$ cat src/rtl/shared_reg_pkg.sv
// Purpose: shared types, limits and helper functions for the shared register arbiter.
// Latency: n/a (package only).
// Backpressure: n/a (package only).
package shared_reg_pkg;

    // Largest requester count the arbiter is built for.
    localparam int MAX_N = 16;

    // Constant-evaluable ceil(log2(value)) used to size owner index and pointer.
    function automatic int clog2_f(input int value);
        int res;
        int v;
        res = 0;
        v   = value - 1;
        while (v > 0) begin
            res = res + 1;
            v   = v >> 1;
        end
        return res;
    endfunction

    // Converts a one-hot vector to its bit position; zero input yields 0.
    function automatic int unsigned onehot_to_idx(input logic [MAX_N-1:0] oh);
        int unsigned idx;
        idx = 0;
        for (int i = 0; i < MAX_N; i++) begin
            if (oh[i]) begin
                idx = idx | unsigned'(i);
            end
        end
        return idx;
    endfunction

endpackage

$ cat src/rtl/rr_pick.sv
// Purpose: round-robin pick of the first eligible requester at or above ptr, wrapping N-1 -> 0.
// Latency: purely combinational, zero cycles.
// Backpressure: none; any=0 means nobody is eligible this cycle.
module rr_pick
    import shared_reg_pkg::*;
#(
    parameter  int N    = 4,
    localparam int IDXW = clog2_f(N)
) (
    input  logic [N-1:0]    elig,
    input  logic [IDXW-1:0] ptr,
    output logic [IDXW-1:0] idx,
    output logic            any
);

    logic [N-1:0]  rot;
    logic [N-1:0]  low;
    logic [IDXW:0] sum;

    // Rotate so ptr sits at bit 0, isolate the lowest set bit, then map back to an absolute index.
    always_comb begin
        rot = N'({elig, elig} >> ptr);
        low = rot & (~rot + 1'b1);
        sum = {1'b0, ptr} + (IDXW+1)'(onehot_to_idx(MAX_N'(low)));
        if (sum >= (IDXW+1)'(N)) begin
            sum = sum - (IDXW+1)'(N);
        end
        idx = sum[IDXW-1:0];
        any = |elig;
    end

endmodule

$ cat src/rtl/shared_reg_arbiter.sv
// Purpose: one W-bit register shared by N requesters, round-robin arbitrated, with sync clear.
// Latency: req seen at edge E -> gnt pulse and new q visible together just after E.
// Backpressure: losers keep req high and retry; last winner is masked one cycle.
// Optional: SHARED_REG_LOCK_EN adds a lock input letting the current owner rewrite every cycle.
module shared_reg_arbiter
    import shared_reg_pkg::*;
#(
    parameter  int N    = 4,
    parameter  int W    = 8,
    localparam int IDXW = clog2_f(N)
) (
    input  logic              clk,
    input  logic              r,
    input  logic [N-1:0]      req,
    input  logic [N*W-1:0]    din,
    input  logic              clr,
`ifdef SHARED_REG_LOCK_EN
    input  logic [N-1:0]      lock,
`endif
    output logic [N-1:0]      gnt,
    output logic [W-1:0]      q,
    output logic [IDXW-1:0]   q_owner,
    output logic              q_vld
);

    logic [N-1:0]    gnt_q,     gnt_d;
    logic [W-1:0]    q_q,       q_d;
    logic [IDXW-1:0] q_owner_q, q_owner_d;
    logic            q_vld_q,   q_vld_d;
    logic [IDXW-1:0] ptr_q,     ptr_d;

    logic [N-1:0]    owner_oh;
    logic            lock_hold;
    logic [N-1:0]    elig;
    logic [IDXW-1:0] pick_idx;
    logic            pick_any;
    logic [W-1:0]    pick_dat;
    logic [IDXW:0]   ptr_inc;
    logic [IDXW-1:0] ptr_nxt;

    // Eligibility: normally mask last cycle's winner; a held lock restricts eligibility to the owner.
    always_comb begin
        owner_oh = N'(1) << q_owner_q;
`ifdef SHARED_REG_LOCK_EN
        lock_hold = q_vld_q & lock[q_owner_q];
`else
        lock_hold = 1'b0;
`endif
        if (lock_hold) begin
            elig = req & owner_oh;
        end else begin
            elig = req & ~gnt_q;
        end
    end

    rr_pick #(
        .N (N)
    ) u_rr_pick (
        .elig (elig),
        .ptr  (ptr_q),
        .idx  (pick_idx),
        .any  (pick_any)
    );

    assign pick_dat = din[int'(pick_idx)*W +: W];

    // Pointer moves to the slot just after the winner, wrapping N-1 -> 0.
    always_comb begin
        ptr_inc = {1'b0, pick_idx} + 1'b1;
        if (ptr_inc == (IDXW+1)'(N)) begin
            ptr_nxt = '0;
        end else begin
            ptr_nxt = ptr_inc[IDXW-1:0];
        end
    end

    // Next state: clear beats a grant; without clear or winner everything but gnt holds.
    always_comb begin
        gnt_d     = '0;
        q_d       = q_q;
        q_owner_d = q_owner_q;
        q_vld_d   = q_vld_q;
        ptr_d     = ptr_q;
        if (clr) begin
            q_d       = '0;
            q_owner_d = '0;
            q_vld_d   = 1'b0;
        end else if (pick_any) begin
            q_d       = pick_dat;
            q_owner_d = pick_idx;
            q_vld_d   = 1'b1;
            gnt_d     = N'(1) << pick_idx;
            if (!lock_hold) begin
                ptr_d = ptr_nxt;
            end
        end
    end

    // State registers; reset is asynchronous, release is sampled on clk.
    always_ff @(posedge clk or negedge r) begin
        if (!r) begin
            gnt_q     <= '0;
            q_q       <= '0;
            q_owner_q <= '0;
            q_vld_q   <= 1'b0;
            ptr_q     <= '0;
        end else begin
            gnt_q     <= gnt_d;
            q_q       <= q_d;
            q_owner_q <= q_owner_d;
            q_vld_q   <= q_vld_d;
            ptr_q     <= ptr_d;
        end
    end

    assign gnt     = gnt_q;
    assign q       = q_q;
    assign q_owner = q_owner_q;
    assign q_vld   = q_vld_q;

endmodule

$ cat config.mk
export PLATFORM = ihp-sg13g2
export DESIGN_NAME = shared_reg_arbiter
export DESIGN_NICKNAME = d
export VERILOG_FILES = /design/src/rtl/shared_reg_pkg.sv /design/src/rtl/rr_pick.sv /design/src/rtl/shared_reg_arbiter.sv
export SDC_FILE = /design/constraint.sdc
export NUM_CORES = 1
export LEC_CHECK = 0
export ABC_AREA = 1
export BUFFER_PORTS_ARGS = -buffer_cell sg13g2_buf_2
export CORE_MARGIN = 18
export CORE_UTILIZATION = 40
export CTS_BUF_LIST = sg13g2_buf_16
export DETAILED_ROUTE_END_ITERATION = 8
export PLACE_DENSITY_LB_ADDON = 0.25
export SLEW_MARGIN = 20
export SYNTH_ARGS = -nofsm -noshare
export SYNTH_HDL_FRONTEND = slang
export SYNTH_SLANG_ARGS = --single-unit
$ cat constraint.sdc
create_clock -name clk -period 4.5 [get_ports clk]
set_clock_uncertainty 0.1 [all_clocks]
set_input_delay 0.9 -clock clk [delete_from_list [all_inputs] [get_ports clk]]
set_output_delay 0.9 -clock clk [all_outputs]
set_load 0.005 [all_outputs]
==> impl_metrics.tcl, run 1 <==
set metrics [dict create \
    root_buffer "buf_16" \
    post-cts-setup-buffers 0 \
    synth-compound-area-share 0.06911 \
    hold-worst-slack_ns 0.2126 \
    path_class "in -> reg" \
    synthXorXnorAreaFrac 0 \
    synthTopCellsByArea "dfrbpq_1, nand2_1, nand3_1" \
    power_leakage_nw 160.0 \
    place_inst 235 \
    core.rowCount 19 \
    cp.arrival_ns 2.18 \
    ant_nets 0 \
    start_util 0.4085 \
    totalWireLength_um 4822 \
    max_freq_ghz 0.4410 \
    grt_pass1_wl_um 7920 \
    wire_per_inst_um 19.84 \
    synth-simple-area-share 0.4326 \
    grt.total_usage 0.05960 \
    htreeDepth 2 \
    antenna_cells 0 \
    fin_crit_ns 2.268 \
    grt_max_degree 9 \
    ios 54 \
    cts_buffers 5 \
    fin_crit_sh 0.5039 \
    drc 0 \
    dp_hpwl_um 4070 \
    antenna_found_initial 0 \
    gp_congestion 0.5297 \
    clkSlewWorstSetupHoldPaths_ns 0.02 \
    fp.dieH_um 108.9 \
    syn-num-nets 215 \
    port_buffers 53 \
    end_kind "flop" \
    ys_types 20 \
    fp.dieArea_um2 11860 \
    dieWidth_um 108.9 \
    cts_tree "done" \
    vias 1242 \
    irDropWorstVdd_uv 5247 \
    fin_nets 281 \
    seq_area_frac_synth 0.3916 \
    tns_ns 0 \
    vias_per_cell 5.111 \
    drv_fanout 0 \
    clk_path_buf_depth 2 \
    taps 0 \
    grt_pass1_vias 1297 \
    synthMuxAreaShare 0 \
    drive_above_1_share 0.2881 \
    tightest_slew_ns 0.2322 \
    outcome "completed" \
    holdBufCountCts 0 \
    yosysWarningCount 1 \
    slew_headroom 0.9074 \
    synth_comb_area_leader "simple AND/OR/NAND/NOR gates" \
    syn_to_final_growth_pct 35.75 \
    cap_viol_max_count 0 \
    crit_path_start_kind "input pin" \
    min-delay-path-class "reg -> reg" \
    rsz0062_at_grt "false" \
    crit_path_max_fanout 7 \
    fin_cells 243 \
    power_mw 0.9067 \
    synth_top_area_cell "dfrbpq_1" \
    cp_data_required_time_ns 4.41 \
    syn_inst 176 \
    post-route-util 0.5545 \
    setup_violations 0 \
    grt_overflow 0 \
    cts_resized 0 \
    hold_viol 0 \
    p_per_area_nw_per_um2 314.1 \
    drt_iter0_drc 76 \
    slew_viol_final 0 \
    clock-sinks 17 \
    synth_top_area_frac 0.3916 \
    clk-insertion-delay-late_ns 0.13 \
    core_um2 5206 \
    drt_pre_antenna_iters 4 \
    avgSynthCellArea_um2 12.08 \
    n_fill_cell 319 \
    synthesis.area_um2 2126 \
    synth-seq-cells 17 \
]
power by group:
group | switching [mW] | internal (mW) | total (mW)
registers | 0.0271 | 0.288 | 0.315
clock network | 0.0534 | 0.163 | 0.217
logic | 0.230 | 0.145 | 0.375
synthesized netlist by cell type, drive strengths merged:
| master | number |
|---|---|
| nor3 | 8 |
| nor2b | 10 |
| dfrbpq | 17 |
| nand2 | 47 |
| buf | 4 |
| a21o | 3 |
| nor4 | 1 |
| inv | 32 |
| nand3b | 1 |
| nand3 | 31 |
| o21ai | 10 |
| nor2 | 7 |
| a21oi | 2 |
| nand2b | 2 |
| and2 | 1 |
metal layers:
layer   wire length [um]  vias up  track usage
Metal3              2106        8      0.09210
Metal4                55        0            0
Metal1                 -      705            -
Metal5                 0        -            0
Metal2              2660      529       0.1548
kinds of logic (layout without fill, tap and decap cells):
family                 after synthesis  count (layout)
AND/OR/NAND/NOR                    108             108
buffers and inverters               36             103
flip-flops                          17              17
AO/OA/AOI/OAI                       15              15
cell type report:
cell class / count / area, um^2 / area share
Clock inverter: 3 / 16.33 / 0.005657
Timing Repair Buffer: 63 / 553.4 / 0.1917
Multi-Input combinational cell: 123 / 1067 / 0.3696
Sequential cell: 17 / 832.8 / 0.2885
Inverter: 32 / 190.5 / 0.06600
Clock buffer: 5 / 226.8 / 0.07857
flip-flops by register name (all words and copies together) (netlist names):
name / count
q_vld: 1
q: 8
gnt: 4
ptr_q: 2
q_owner: 2
through the flow:
stage	worst slack, ns	area [um^2]
final	2.232	2887
after global routing	2.052	2887
after CTS	2.212	2887
after detailed placement	2.083	2644
after global placement	2.120	2644
after floorplan	2.404	2126
path summary, 6_finish.rpt:
kind / from / to / slack (ns) / cells after the start
max in group asynchronous: r / q[0] / 2.93 / 3
setup reg to reg: ptr_q[0] / q[0] / 2.75 / 13
min in group asynchronous: r / q[4] / 0.86 / 1
hold / removal: q_owner[0] / q_owner[0] / 0.21 / 1
setup / recovery: req[3] / q[0] / 2.23 / 15
hold reg to reg: q_owner[0] / q_owner[0] / 0.21 / 1
critical path: stages:
cell and delay [ns]:
buf_2 0.06, inv_1 0.04, nor2_2 0.03, nand2_1 0.05
nand2_2 0.05, o21ai_1 0.17, nand3_1 0.12, nand2_1 0.07
nand2b_1 0.11, nand2_1 0.06, nand2_2 0.11, nor2_2 0.10
buf_1 0.18, nand2_1 0.08, nand3_1 0.04
placed cells by master (no fill, tap or decap):
| cell | count |
|---|---|
| buf_2 | 53 |
| nand2_1 | 40 |
| inv_1 | 32 |
| nand3_1 | 31 |
| dfrbpq_1 | 17 |
| nor2b_1 | 10 |
| o21ai_1 | 10 |
| buf_1 | 10 |
| nor3_1 | 8 |
| nand2_2 | 7 |
| nor2_1 | 5 |
| buf_16 | 5 |
| a21o_1 | 3 |
| nor2_2 | 2 |
| inv_2 | 2 |
| nand2b_1 | 2 |
| a21oi_1 | 2 |
| nor4_1 | 1 |
| inv_8 | 1 |
| nand3b_1 | 1 |
| and2_1 | 1 |
Power figures use the tool's default switching activity.
==> inputs of run 2 (changes only) <==
- clock period: 4.5 -> 2.17 ns (I/O delays scaled with it)
==> run 2 against run 1 <==
Highest routed layer unchanged. Worst hold slack got worse by 0.0047 ns. Non-clock buffer count increased by 1. Clock power increased by 110%. Design area increased by 0.31%. Via count decreased by 2.9%. Largest power group unchanged.
==> impl_metrics.tcl, run 2 (synthesis results as in run 1) <==
set metrics [dict create \
    slew_headroom 0.9069 \
    design_area_um2 2896 \
    placed_area_um2 2653 \
    htreeDepth 2 \
    drc 0 \
    layout_commonest_cell "buf_2" \
    vias_per_cell 4.943 \
    post-route-util 0.5563 \
    end_kind "flop" \
    fin_crit_sh 0.8102 \
    dieWidth_um 108.9 \
    irDropWorstVdd_uv 10770 \
    crit_path_max_fanout 6 \
    final_cell_mix "buf_2, nand2_1, inv_1, nand3_1, dfrbpq_1" \
    fin_nets 282 \
    slew_viol_final 0 \
    fin_crit_ns 1.758 \
    gp_congestion 0.5280 \
    largest_register_ffs 8 \
    grt_pass1_wl_um 7912 \
    path_class "in -> reg" \
    clock-sinks 17 \
    outcome "completed" \
    drv_fanout 0 \
    area.sequential_um2 832.8 \
    clkSlewWorstSetupHoldPaths_ns 0.02 \
    n_fill_cell 317 \
    taps 0 \
    syn_to_final_growth_pct 36.18 \
    crit_path_start_kind "input pin" \
    p_per_area_nw_per_um2 651.8 \
    post-cts-setup-buffers 0 \
    drive_above_1_share 0.2910 \
    drt_iter0_drc 59 \
    clk-insertion-delay-late_ns 0.13 \
    setup_violations 0 \
    cts_buffers 5 \
    ant_nets 0 \
    antenna_found_initial 0 \
    cp_data_required_time_ns 2.08 \
    start_util 0.4085 \
    port_buffers 53 \
    rsz0062_at_grt "false" \
    cts_tree "done" \
    max_freq_ghz 0.5688 \
    grt.total_usage 0.05952 \
    grt_pass1_vias 1305 \
    ios 54 \
    r2r_slack_ns 0.42 \
    place_inst 236 \
    totalWireLength_um 4884 \
    drt_pre_antenna_iters 4 \
    tns_ns 0 \
    cap_viol_max_count 0 \
    tightest_slew_ns 0.2334 \
    multi_input_area_um2 1067 \
    power_leakage_nw 159.8 \
    clk_path_buf_depth 2 \
    grt_max_degree 9 \
    wl_metal4_um 23 \
    core_um2 5206 \
    root_buffer "buf_16" \
    vias 1206 \
    holdBufCountCts 0 \
    min-delay-path-class "reg -> reg" \
    fp.dieArea_um2 11860 \
    wire_per_inst_um 20.02 \
    cts_resized 0 \
    fin_cells 244 \
    dr_wl_metal3_um 2113 \
    cp.arrival_ns 1.67 \
    grt_overflow 0 \
    hold_viol 0 \
    antenna_cells 0 \
    metal2_length_um 2746 \
    dp_hpwl_um 4047 \
    fp.dieH_um 108.9 \
    core.rowCount 19 \
]
[run 2: final timing paths]
| kind | from | to | cells past startpoint |
|---|---|---|---|
| worst max-delay path | req[3] | q[3] | 15 |
| worst min-delay path | q_owner[0] | q_owner[0] | 1 |
| worst max register to register | ptr_q[0] | q[3] | 13 |
| worst min register to register | q_owner[0] | q_owner[0] | 1 |
| max in group asynchronous | r | gnt[2] | 2 |
| min in group asynchronous | r | q[4] | 1 |
[run 2: worst max-delay path, cell delays in order]
cell      delay (ns)
buf_2           0.06
inv_1           0.04
nor2_2          0.03
nand2_1         0.05
nand2_2         0.05
o21ai_1         0.17
nand3_1         0.12
nand2_1         0.06
nand2b_1        0.11
nand2_1         0.06
nand2_2         0.11
nor2_2          0.13
buf_2           0.14
nand2_1         0.06
nand3_1         0.04
[run 2: metrics by stage]
step	setup slack (ns)	power (mW)	hold slack, ns
after CTS	0.3996	1.907	0.2121
after floorplan	0.5397	1.189	0.1991
after global routing	0.2347	2.026	0.2256
final	0.4118	1.887	0.2079
after detailed placement	0.2623	1.449	0.2061
after global placement	0.2825	1.443	0.2026
[run 2: layout make-up]
cell class	count	share of cell area
timing repair buffer	64	0.1942
multi-input combinational	123	0.3684
sequential	17	0.2876
clock buffer	5	0.07832
clock inverter	3	0.005639
inverter	32	0.06579
[run 2: where the power goes]
group | internal, mW | total, mW | switching, mW
Clock | 0.339 | 0.450 | 0.111
Combinational | 0.305 | 0.783 | 0.478
Sequential | 0.597 | 0.655 | 0.0579
Total | 1.24 | 1.89 | 0.646
[run 2: layer usage]
layer / global-route usage / vias to the layer above / part of all wire
Metal1: - / 700 / -
Metal2: 0.1560 / 500 / 0.56
Metal3: 0.09091 / 6 / 0.43
Metal4: 0 / 0 / 0.0047
Metal5: 0 / - / 0
==> inputs of run 3 (changes only) <==
- clock period: 2.17 -> 1.5 ns (I/O delays scaled with it)
==> run 3 against run 2 <==
Core utilization rose by 7.8 points. The run now ends with negative setup slack unresolved. Final cell count up 12%. Largest cell class unchanged. Wire length rose by 11%. Clock-buffer cell count unchanged. Sequential power grew 45%. Design area increased by 14%. Non-clock buffer count grew 29.
==> impl_metrics.tcl, run 3 (synthesis results as in run 1) <==
set metrics [dict create \
    drt_pre_antenna_iters 4 \
    p_int_mw 2.074 \
    grt_pass1_wl_um 8352 \
    cpPeakStageDelay_ns 0.24 \
    fp.dieArea_um2 11860 \
    totalWireLength_um 5428 \
    wire_per_inst_um 19.88 \
    worst_slack_ns -0.05027 \
    htreeDepth 2 \
    largest_register_ffs 8 \
    crit_path_frequent_cell "nand3_1" \
    r2r_cells 13 \
    power_leakage_nw 142.1 \
    grt_max_degree 9 \
    fin_crit_ns 1.550 \
    cp_data_required_time_ns 1.41 \
    p_per_area_nw_per_um2 961.9 \
    antenna_cells 0 \
    root_buffer "buf_16" \
    fin_crit_sh 1.034 \
    tightest_slew_ns 0.2042 \
    port_buffers 53 \
    critPathSlowestCell "dfrbpq_2" \
    end_kind "flop" \
    irDropWorstVdd_uv 14490 \
    min_from "q_owner[1]" \
    min-delay-path-class "reg -> reg" \
    layout_commonest_cell "buf_2" \
    syn_to_final_growth_pct 55.20 \
    clk_path_buf_depth 2 \
    path_class "reg -> reg" \
    outcome "finished, violations left" \
    final_cell_mix "buf_2, nand2_1, nand3_1, inv_1, buf_1" \
    clock-sinks 17 \
    taps 0 \
    antenna_found_initial 0 \
    cts_tree "done" \
    fin_nets 311 \
    slew_viol_final 0 \
    drv_fanout 0 \
    clkSlewWorstSetupHoldPaths_ns 0.02 \
    r2r-end "q[1]" \
    drc 0 \
    grt_pass1_vias 1398 \
    setup_violations 11 \
    hold-path-endpoint "q_owner[1]" \
    clock_power_share 0.207 \
    design_area_um2 3300 \
    slew_headroom 0.9186 \
    drive_above_1_share 0.3773 \
    crit_path_max_fanout 7 \
    ant_nets 0 \
    post-route-util 0.6340 \
    cp_top_family "simple AND/OR/NAND/NOR gates" \
    hold-worst-slack_ns 0.2067 \
    hold_viol 0 \
    crit_path_start_kind "flop" \
    clk-insertion-delay-late_ns 0.13 \
    grt_overflow 0 \
    max_freq_ghz 0.6451 \
    gp_congestion 0.5294 \
    dp_hpwl_um 4322 \
    rsz0062_at_grt "true" \
    comb_power_share 0.493 \
    core_um2 5206 \
    drt_iter0_drc 66 \
    p_switching_mw 1.101 \
    holdBufCountCts 0 \
    r2r_slack_ns -0.05 \
    cp.arrival_ns 1.46 \
    grt.total_usage 0.06261 \
    dieWidth_um 108.9 \
    fp.dieH_um 108.9 \
    start_util 0.4085 \
    vias 1383 \
    cap_viol_max_count 0 \
    crit_chain "buf_8 -> nand3_1 -> nand3_1 -> nand2_2 -> nand2_2 -> nand2_2 -> nand3_1 -> buf_4 -> nand3_1 -> buf_8 -> nor3_2 -> nor2b_1 -> nand3_1" \
    p_seq_frac 0.300 \
    min_path_cells 1 \
    r2r-start "ptr_q[0]" \
    p_sw_frac 0.3467 \
    ios 54 \
    placed_area_um2 2879 \
    vias_per_cell 5.066 \
    core.rowCount 19 \
    cts_buffers 5 \
    crit_buf_inv 3 \
    failed_checks "negative setup slack" \
    n_fill_cell 294 \
]
run 3: changes by cell type in the layout (fill, tap and decap cells not counted), moves of 2 or more:
cell / delta
buf_1: +15
buf_2: +7
buf_4: +3
buf_8: +4
inv_1: -2
nand2_1: -5
nand2_2: +5
nor3_1: -8
nor3_2: +8
run 3: worst max-delay path by stage:
stage / endpoint / start / depth (start not counted) / slack (ns)
floorplan: q[0] / req[3] / 14 / 0.004
global placement: q[0] / req[2] / 13 / -0.12
detailed placement: q[1] / req[2] / 15 / -0.13
CTS: q[6] / ptr_q[0] / 13 / -0.004
global route: q[3] / ptr_q[0] / 12 / -0.14
finish: q[1] / ptr_q[0] / 13 / -0.05
run 3: final cells by class:
class | instances | area, um^2 | area share
inverters | 32 | 197.8 | 0.05992
multi-input cells | 123 | 1152 | 0.3491
repair buffers | 93 | 872.7 | 0.2644
clock buffers | 5 | 226.8 | 0.06872
flip-flops and latches | 17 | 834.6 | 0.2529
clock inverters | 3 | 16.33 | 0.004948
run 3: per-stage QoR:
stage          power [mW]  setup TNS, ns  setup slack, ns  instances
3_3_place_gp        2.267         -1.133          -0.1210        260
4_1_cts             2.984      -0.009379        -0.004084        269
2_1_floorplan       1.720              0         0.003657        176
5_1_grt             3.378         -1.471          -0.1422        273
3_5_place_dp        2.287         -1.270          -0.1314        260
6_report            3.175        -0.4073         -0.05027        273
run 3: what timing repair did:
action / in CTS / in global routing
endpoints found under the setup margin: 12 / 16
pin swaps: 3 / 8
resized for setup: 3 / 22
setup buffers: 1 / 4
run 3: power by group through the flow:
stage	clock, mW	sequential, mW	combinational [mW]
5_1_grt	0.683	0.966	1.73
3_3_place_gp	0	0.945	1.32
4_1_cts	0.665	0.949	1.37
3_5_place_dp	0	0.948	1.34
6_report	0.659	0.951	1.57
2_1_floorplan	0	0.937	0.783
run 3: per-layer routing:
metal / global-route usage / wire, um
Metal5: 0 / 0
Metal4: 0 / 131
Metal2: 0.1653 / 3025
Metal3: 0.09477 / 2270
